### src/rtl/mem_port_arbiter.sv
// mem_port_arbiter
// Shares one single-ported memory between instruction fetch and the
// load/store path. One access is outstanding at a time; the granted
// payload is registered onto the memory port and held until mem_ack.
// Data normally wins contention, but after MAX_DATA_STREAK contended
// data grants a waiting fetch is forced through. A PC redirect
// (ifetch_flush) silently drops an in-flight fetch response.
module mem_port_arbiter #(
    parameter int ADDR_WIDTH      = 32,
    parameter int DATA_WIDTH      = 32,
    parameter int MAX_DATA_STREAK = 4
) (
    input  logic                    clk,
    input  logic                    rst_n,

    input  logic                    ifetch_req,
    input  logic [ADDR_WIDTH-1:0]   ifetch_addr,
    input  logic                    ifetch_flush,
    output logic                    ifetch_ready,
    output logic                    ifetch_valid,
    output logic [DATA_WIDTH-1:0]   ifetch_rdata,

    input  logic                    dmem_req,
    input  logic                    dmem_we,
    input  logic [ADDR_WIDTH-1:0]   dmem_addr,
    input  logic [DATA_WIDTH-1:0]   dmem_wdata,
    input  logic [DATA_WIDTH/8-1:0] dmem_wmask,
    output logic                    dmem_ready,
    output logic                    dmem_valid,
    output logic [DATA_WIDTH-1:0]   dmem_rdata,

    output logic                    mem_req,
    output logic                    mem_we,
    output logic [ADDR_WIDTH-1:0]   mem_addr,
    output logic [DATA_WIDTH-1:0]   mem_wdata,
    output logic [DATA_WIDTH/8-1:0] mem_wmask,
    input  logic                    mem_ack,
    input  logic [DATA_WIDTH-1:0]   mem_rdata
);

    localparam int MASK_WIDTH   = DATA_WIDTH / 8;
    localparam int STREAK_WIDTH = $clog2(MAX_DATA_STREAK + 1);
    localparam logic [STREAK_WIDTH-1:0] STREAK_LIMIT = STREAK_WIDTH'(MAX_DATA_STREAK);

    typedef enum logic [1:0] {
        IDLE   = 2'd0,
        BUSY_I = 2'd1,
        BUSY_D = 2'd2
    } state_t;

    state_t                  state;
    state_t                  state_next;
    logic [STREAK_WIDTH-1:0] streak;
    logic                    drop;
    logic                    fetch_eligible;
    logic                    grant_i;
    logic                    grant_d;

    // A redirect in the same cycle makes the fetch address stale, so it is not granted.
    assign fetch_eligible = ifetch_req & ~ifetch_flush;

    assign ifetch_ready = grant_i;
    assign dmem_ready   = grant_d;

    // State register.
    always_ff @(posedge clk or negedge rst_n) begin
        if (!rst_n) begin
            state <= IDLE;
        end else begin
            state <= state_next;
        end
    end

    // Next-state: leave IDLE on a grant, return on the memory acknowledge.
    always_comb begin
        state_next = state;
        case (state)
            IDLE: begin
                if (grant_d) begin
                    state_next = BUSY_D;
                end else if (grant_i) begin
                    state_next = BUSY_I;
                end
            end
            BUSY_I, BUSY_D: begin
                if (mem_ack) begin
                    state_next = IDLE;
                end
            end
            default: state_next = IDLE;
        endcase
    end

    // Grant decode: data first unless a waiting fetch has been starved for the full streak.
    always_comb begin
        grant_i = 1'b0;
        grant_d = 1'b0;
        if (state == IDLE && rst_n) begin
            if (dmem_req && !(fetch_eligible && streak == STREAK_LIMIT)) begin
                grant_d = 1'b1;
            end else if (fetch_eligible) begin
                grant_i = 1'b1;
            end
        end
    end

    // Starvation counter: counts data grants that beat a waiting fetch.
    always_ff @(posedge clk or negedge rst_n) begin
        if (!rst_n) begin
            streak <= '0;
        end else if (grant_d) begin
            if (!fetch_eligible) begin
                streak <= '0;
            end else if (streak != STREAK_LIMIT) begin
                streak <= streak + STREAK_WIDTH'(1);
            end
        end else if (grant_i) begin
            streak <= '0;
        end
    end

    // Drop flag: remembers a redirect seen while the fetch was in flight.
    always_ff @(posedge clk or negedge rst_n) begin
        if (!rst_n) begin
            drop <= 1'b0;
        end else if (state == BUSY_I && !mem_ack) begin
            drop <= drop | ifetch_flush;
        end else begin
            drop <= 1'b0;
        end
    end

    // Memory port: load the winner's payload on grant, hold it until acknowledged.
    always_ff @(posedge clk or negedge rst_n) begin
        if (!rst_n) begin
            mem_req   <= 1'b0;
            mem_we    <= 1'b0;
            mem_addr  <= '0;
            mem_wdata <= '0;
            mem_wmask <= '0;
        end else if (grant_d) begin
            mem_req   <= 1'b1;
            mem_we    <= dmem_we;
            mem_addr  <= dmem_addr;
            mem_wdata <= dmem_wdata;
            mem_wmask <= dmem_wmask;
        end else if (grant_i) begin
            mem_req   <= 1'b1;
            mem_we    <= 1'b0;
            mem_addr  <= ifetch_addr;
            mem_wdata <= '0;
            mem_wmask <= MASK_WIDTH'(0);
        end else if (state != IDLE && mem_ack) begin
            mem_req   <= 1'b0;
        end
    end

    // Response path: one-cycle valid to the owner, read data captured with the acknowledge.
    always_ff @(posedge clk or negedge rst_n) begin
        if (!rst_n) begin
            ifetch_valid <= 1'b0;
            ifetch_rdata <= '0;
            dmem_valid   <= 1'b0;
            dmem_rdata   <= '0;
        end else begin
            ifetch_valid <= 1'b0;
            dmem_valid   <= 1'b0;
            if (state == BUSY_I && mem_ack && !drop && !ifetch_flush) begin
                ifetch_valid <= 1'b1;
                ifetch_rdata <= mem_rdata;
            end
            if (state == BUSY_D && mem_ack) begin
                dmem_valid <= 1'b1;
                if (!mem_we) begin
                    dmem_rdata <= mem_rdata;
                end
            end
        end
    end

endmodule

### config.mk
export PLATFORM = ihp-sg13g2
export DESIGN_NAME = mem_port_arbiter
export DESIGN_NICKNAME = d
export VERILOG_FILES = /design/src/rtl/mem_port_arbiter.sv
export SDC_FILE = /design/constraint.sdc
export NUM_CORES = 1
export LEC_CHECK = 0
export BUFFER_PORTS_ARGS = -buffer_cell sg13g2_buf_2
export CAP_MARGIN = 20
export CORE_UTILIZATION = 30
export DETAILED_ROUTE_END_ITERATION = 12
export GPL_TIMING_DRIVEN = 0
export PLACE_DENSITY = 0.54
export RECOVER_POWER = 100
export REMOVE_ABC_BUFFERS = 1
export SYNTH_ARGS = -nofsm -noshare
export SYNTH_HDL_FRONTEND = slang
export SYNTH_SLANG_ARGS = --single-unit
### constraint.sdc
create_clock -name clk -period 2.1 [get_ports clk]
set_clock_uncertainty 0.15 [all_clocks]
set_input_delay 0.42 -clock clk [delete_from_list [all_inputs] [get_ports clk]]
set_output_delay 0.42 -clock clk [all_outputs]
set_load 0.05 [all_outputs]
==> impl_metrics.py, run 1 <==
metrics = {
    "logic_synthesis": {
        "ys_top_cells_by_area": "dfrbpq_1 62%, mux2_1 24%, and2_1 3.2%",
        "synth_cell_types": 25,
        "syn_inst": 425,
        "synth_top_area_share_pct": 62.09,
        "synth_top_cell_by_area": "dfrbpq_1",
        "synth_warnings": 1,
        "ys_seq_elements": 142,
        "seq_area_frac_synth_pct": 62.09,
        "synth_area_sq_mm": 0.01120,
        "avgSynthCellArea_sq_um": 26.36,
    },
    "floorplan": {
        "tap_cells": 0,
        "die_w_um": 228.3,
        "placementRows": 50,
        "start_util_pct": 30.72,
        "die-area_sq_mm": 0.05210,
        "fp.dieH_um": 228.3,
        "core-area_sq_mm": 0.03647,
        "pin_count": 277,
    },
    "sta": {
        "grt_setup_unrepaired": "false",
        "timing.setup.tns_ns": 0,
        "setup_viol": 0,
        "drv_fanout": 1,
        "slew_viol_final": 0,
        "finalWorstSetupSlack_ns": 0.1234,
        "finalCritPeriodShare_pct": 94.12,
        "worst_slew_pin_slew_ns": 0.3940,
        "hold_violations": 0,
        "slew-limit-headroom_pct": 84.29,
        "fmax_mhz": 505.9,
        "finalCriticalPeriod_ns": 1.977,
    },
    "placement": {
        "gp_congestion": 0.5798,
        "dp_cells": 732,
        "preCtsSetupSlack_ns": -1.281,
        "post-dp-hpwl_mm": 22.36,
        "numPortBuffers": 276,
    },
    "global_routing": {
        "grt_max_degree": 17,
        "grt_use_total_pct": 6.926,
        "grt_pass1_vias": 5109,
        "grt_pass1_wl_mm": 40.10,
        "antenna_found_initial": 0,
        "gr-total-overflow": 0,
    },
    "detailed_routing": {
        "routed-via-count": 4465,
        "ant_nets": 0,
        "routed.top_layer": "Metal4",
        "wl_metal2_mm": 14.99,
        "drt_pass1_iterations": 4,
        "metal3WireLength_mm": 12.49,
        "vias_per_cell": 5.623,
        "avgRoutedWirePerCell_um": 34.89,
        "drt_wl_total_mm": 27.71,
        "drtIter0Drc": 239,
        "wl_metal4_um": 226,
        "remaining_drc_errors": 0,
    },
    "run_status": {
        "outcome": "finished, violations left",
        "violations": "fanout limit",
    },
    "power_and_ir_drop": {
        "p_sw_share_pct": 28.66,
        "intPower_mw": 7.934,
        "p_per_area_mw_per_mm2": 741.5,
        "sequentialPowerShare_pct": 45.3,
        "ir_drop_mv": 10.34,
        "switching_power_mw": 3.188,
        "power.leakage_nw": 1451,
        "pwr-share-clk_pct": 29.2,
        "power_frac_comb_pct": 25.5,
    },
    "clock_network": {
        "cts_root_buf": "buf_8",
        "clk_latency_ns": 0.36,
        "cts_buffers": 49,
        "cts.sinks": 142,
        "cts_max_path_buffers": 3,
        "cts_tree": "done",
        "clk_pin_slew_worst_paths_ns": 0.02,
        "htreeDepth": 5,
        "holdBufCountCts": 0,
    },
    "job": {
        "drv_cap": 0,
    },
    "cells_and_area": {
        "drive_gt1_share_pct": 25.19,
        "diodes": 0,
        "post-route-util_pct": 41.13,
        "instances_no_fill": 794,
        "mostFrequentLayoutCells": "186 x buf_1, 151 x mux2_1, 142 x dfrbpq_1, 140 x buf_2, 39 x and2_1",
        "area_delta_synth_final_pct": 33.90,
        "n_fill_cell": 2232,
        "nets": 921,
        "final_common_cell": "buf_1",
    },
    "critical_path": {
        "critPathKind": "input pin to primary output",
        "crit_slowest_cell": "a21oi_2",
        "cpMostUsedCell": "buf_8",
        "critPathArrivalTime_ns": 1.41,
        "end_kind": "primary output",
        "crit_required_ns": 1.53,
        "crit_chain": "buf_4, buf_8, buf_4, nand3_1, a21oi_2, buf_8, buf_8, buf_8, buf_8",
        "crit_path_max_fanout": 8,
        "cpPeakStageDelay_ns": 0.17,
        "crit_path_start_kind": "input pin",
    },
    "min_path": {
        "hold_class": "input pin to flip-flop",
    },
}
==> critical path, delay by kind of cell <==
family | cells | cell delay (ns)
AND/OR/NAND/NOR | 1 | 0.09
AO/OA/AOI/OAI | 1 | 0.17
buffers and inverters | 7 | 0.71
==> area by class of cell <==
type,count,area [sq um],share of cell area (%)
timing repair buffer,333,2767,18.44
clock inverter,14,76.20,0.5080
multi-input combinational,240,3611,24.07
clock buffer,49,1504,10.03
sequential,142,6956,46.37
inverter,16,87.09,0.5805
==> synth_stat cells, drive strengths merged <==
cell type and number:
mux2 151, dfrbpq 142, and2 39, buf 27, inv 16, a21oi 10, a221oi 7, nand2 5
nor2b 5, a21o 4, nor2 4, nand2b 3, nand3 2, nand4 2, nor3 2, o21ai 2
or2 2, nor4 1, xor2 1
==> cell families (layout without fill, tap and decap cells) <==
kind of cell / Yosys count / in the layout / share of synthesized area [%]
flip-flops: 142 / 142 / 62.09
XOR/XNOR: 1 / 1 / 0.1296
AND/OR/NAND/NOR: 65 / 65 / 5.231
multiplexers: 151 / 151 / 24.45
buffers and inverters: 43 / 412 / 5.765
AO/OA/AOI/OAI: 23 / 23 / 2.332
==> per-stage QoR <==
stage	cell area, sq um	hold slack [ns]	power [mW]
CTS	15260	0.04722	11.44
floorplan	10650	0.1316	7.145
global route	15000	0.04738	11.54
finish	15000	0.06244	11.12
global placement	13150	0.1337	8.190
detailed placement	13570	0.1371	8.119
==> path summary, 6_finish.rpt <==
kind | start | to | slack [ns] | depth (start not counted)
hold / removal | mem_ack | drop | 0.06 | 2
setup reg to reg | state[0] | mem_addr[25] | 0.33 | 8
setup / recovery | rst_n | dmem_ready | 0.12 | 9
max in group asynchronous | rst_n | mem_addr[22] | 0.87 | 4
hold reg to reg | mem_req | mem_req | 0.15 | 2
min in group asynchronous | rst_n | dmem_valid | 0.21 | 2
==> flip-flops by register name, indices dropped and copies added, names as in the netlist <==
register      flops
mem_we            1
state             2
streak            3
ifetch_rdata     32
dmem_valid        1
mem_req           1
drop              1
mem_addr         32
ifetch_valid      1
mem_wmask         4
dmem_rdata       32
mem_wdata        32
==> routing by layer <==
metal   track usage, %  up-vias
Metal1               -     2326
Metal2           16.89     2111
Metal3           11.34       28
Metal4               0        0
Metal5               0        -
==> power by group through the flow <==
stage,registers [mW],logic (mW),clock network [mW]
2_1_floorplan,6.40,0.741,0
3_3_place_gp,5.07,3.12,0
3_5_place_dp,5.08,3.04,0
4_1_cts,5.06,3.06,3.31
5_1_grt,5.11,2.98,3.45
6_report,5.04,2.83,3.25
==> repair_timing <==
item,4_1_cts,5_1_grt
gates resized for setup,22,3
setup buffers,2,0
endpoints found under the setup margin,62,2
pin swaps,1,0
Power figures use the tool's default switching activity.
==> run 2: changes to the inputs <==
--- a/config.mk
+++ b/config.mk
@@ -11,7 +11,7 @@
 export DETAILED_ROUTE_END_ITERATION = 12
 export GPL_TIMING_DRIVEN = 0
 export PLACE_DENSITY = 0.54
-export RECOVER_POWER = 100
+export RECOVER_POWER = 25
 export REMOVE_ABC_BUFFERS = 1
 export SYNTH_ARGS = -nofsm -noshare
 export SYNTH_HDL_FRONTEND = slang
==> run 2 against run 1 <==
  * The flow still finishes with violations (fanout limit)
  * Register-to-register slack about the same
  * Wire length up 0.50%
  * Die area unchanged
  * Global-route usage unchanged
  * Utilization up 0.69 points
  * Combinational power up 7.1%
  * Setup slack better by 0.0022 ns
  * Largest cell class unchanged
  * Fmax up 0.11%
  * Cell area up 1.7%
  * Flip-flop and latch count unchanged
==> impl_metrics.py, run 2 (same netlist as run 1, synthesis figures left out) <==
metrics = {
    "min_path": {
        "hp-start": "mem_ack",
        "hold_class": "input pin to flip-flop",
        "min_path_cells": 2,
    },
    "critical_path": {
        "critPathArrivalTime_ns": 1.40,
        "cpMostUsedCell": "buf_8",
        "r2r_start": "state[0]",
        "crit_slowest_cell": "a21oi_2",
        "cpPeakStageDelay_ns": 0.17,
        "crit_required_ns": 1.53,
        "reg2reg_depth": 8,
        "crit_path_start_kind": "input pin",
        "critPathKind": "input pin to primary output",
        "crit_start": "rst_n",
        "crit_path_max_fanout": 8,
        "end_kind": "primary output",
        "crit_chain": "buf_4, buf_8, buf_4, nand3_1, a21oi_2, buf_8, buf_8, buf_8, buf_8",
    },
    "power_and_ir_drop": {
        "p_per_area_mw_per_mm2": 743.3,
        "ir_drop_mv": 6.721,
        "power.leakage_nw": 1452,
        "power.total_mw": 11.34,
    },
    "clock_network": {
        "clk_latency_ns": 0.36,
        "cts_tree": "done",
        "cts_buffers": 49,
        "clk_pin_slew_worst_paths_ns": 0.02,
        "holdBufCountCts": 0,
        "htreeDepth": 5,
        "cts_root_buf": "buf_8",
        "cts.sinks": 142,
        "cts_max_path_buffers": 3,
    },
    "cells_and_area": {
        "area_delta_synth_final_pct": 36.15,
        "diodes": 0,
        "nets": 921,
        "drive_gt1_share_pct": 42.32,
        "mostFrequentLayoutCells": "275 x buf_2, 151 x mux2_1, 142 x dfrbpq_1, 50 x buf_1, 39 x and2_1",
        "postLayoutCellArea_sq_mm": 0.01525,
        "final_common_cell": "buf_2",
    },
    "sta": {
        "drv_fanout": 1,
        "worst_slew_pin_slew_ns": 0.3950,
        "slew_viol_final": 0,
        "setup_viol": 0,
        "slew-limit-headroom_pct": 84.25,
        "holdWs_ns": 0.06254,
        "fmax_mhz": 506.5,
        "finalCritPeriodShare_pct": 94.02,
        "grt_setup_unrepaired": "false",
        "timing.setup.tns_ns": 0,
        "hold_violations": 0,
        "finalCriticalPeriod_ns": 1.974,
    },
    "run_status": {
        "violations": "fanout limit",
        "outcome": "finished, violations left",
    },
    "detailed_routing": {
        "remaining_drc_errors": 0,
        "drt_wl_total_mm": 27.84,
        "vias_per_cell": 5.627,
        "avgRoutedWirePerCell_um": 35.07,
        "routed-via-count": 4468,
        "ant_nets": 0,
        "drtIter0Drc": 243,
        "drt_pass1_iterations": 4,
    },
    "floorplan": {
        "die_w_um": 228.3,
        "die-area_sq_mm": 0.05210,
        "pin_count": 277,
        "start_util_pct": 30.72,
        "core-area_sq_mm": 0.03647,
        "fp.dieH_um": 228.3,
        "placementRows": 50,
        "tap_cells": 0,
    },
    "global_routing": {
        "grt_max_degree": 17,
        "grt_use_total_pct": 6.926,
        "grt_pass1_wl_mm": 40.10,
        "antenna_found_initial": 0,
        "grt_pass1_vias": 5109,
        "gr-total-overflow": 0,
    },
    "placement": {
        "post-dp-hpwl_mm": 22.36,
        "numPortBuffers": 276,
        "place_area_sq_mm": 0.01357,
        "gp_congestion": 0.5798,
    },
    "job": {
        "drv_cap": 0,
    },
}
run 2: changes by cell type in the layout (fill, tap and decap cells not counted):
| cell | before | now |
|---|---|---|
| buf_1 | 186 | 50 |
| buf_2 | 140 | 275 |
| buf_4 | 2 | 3 |
run 2: report_power, final:
group / switching, mW / internal, mW
combinational: 1.97 / 1.07
clock: 0.977 / 2.28
sequential: 0.274 / 4.78
total: 3.22 / 8.12
run 2: repair_timing:
item                                    in CTS  in global routing
resized for setup                           22                  3
setup buffers                                2                  0
endpoints found under the setup margin      62                  2
pin swaps                                    1                  0
gates cloned                                 0                  0
run 2: stage by stage:
stage,instances,setup WS (ns),utilization (%)
floorplan,398,-1.502,-
global route,794,0.02804,41.83
detailed placement,732,-1.281,37.21
global placement,674,-5.014,36.05
finish,794,0.1256,41.83
CTS,795,0.008732,41.84
run 2: path summary, 6_finish.rpt:
| kind | endpoint | slack [ns] |
|---|---|---|
| setup / recovery | dmem_ready | 0.13 |
| hold / removal | drop | 0.06 |
| setup reg to reg | mem_addr[25] | 0.32 |
| hold reg to reg | mem_req | 0.15 |
| max in group asynchronous | mem_addr[22] | 0.86 |
| min in group asynchronous | dmem_valid | 0.21 |
run 2: routing by layer:
| layer | wire length (um) | part of all wire (%) | up-vias | global-route usage (%) |
|---|---|---|---|---|
| Metal5 | 0 | 0 | - | 0 |
| Metal4 | 157 | 0.56 | 0 | 0 |
| Metal3 | 12530 | 45 | 36 | 11.34 |
| Metal2 | 15160 | 54 | 2107 | 16.89 |
| Metal1 | - | - | 2325 | - |
run 2: worst max-delay path: cells and delay by family:
family | cells | cell delay (ns)
buf+inv | 7 | 0.71
compound gates | 1 | 0.17
simple gates | 1 | 0.09
run 2: cell type report:
type                            instances  area, sq um
Fill cell                            2172        21220
Sequential cell                       142         6956
Multi-Input combinational cell        240         3611
Timing Repair Buffer                  333         3019
Clock buffer                           49         1504
Inverter                               16        87.09
Clock inverter                         14        76.20
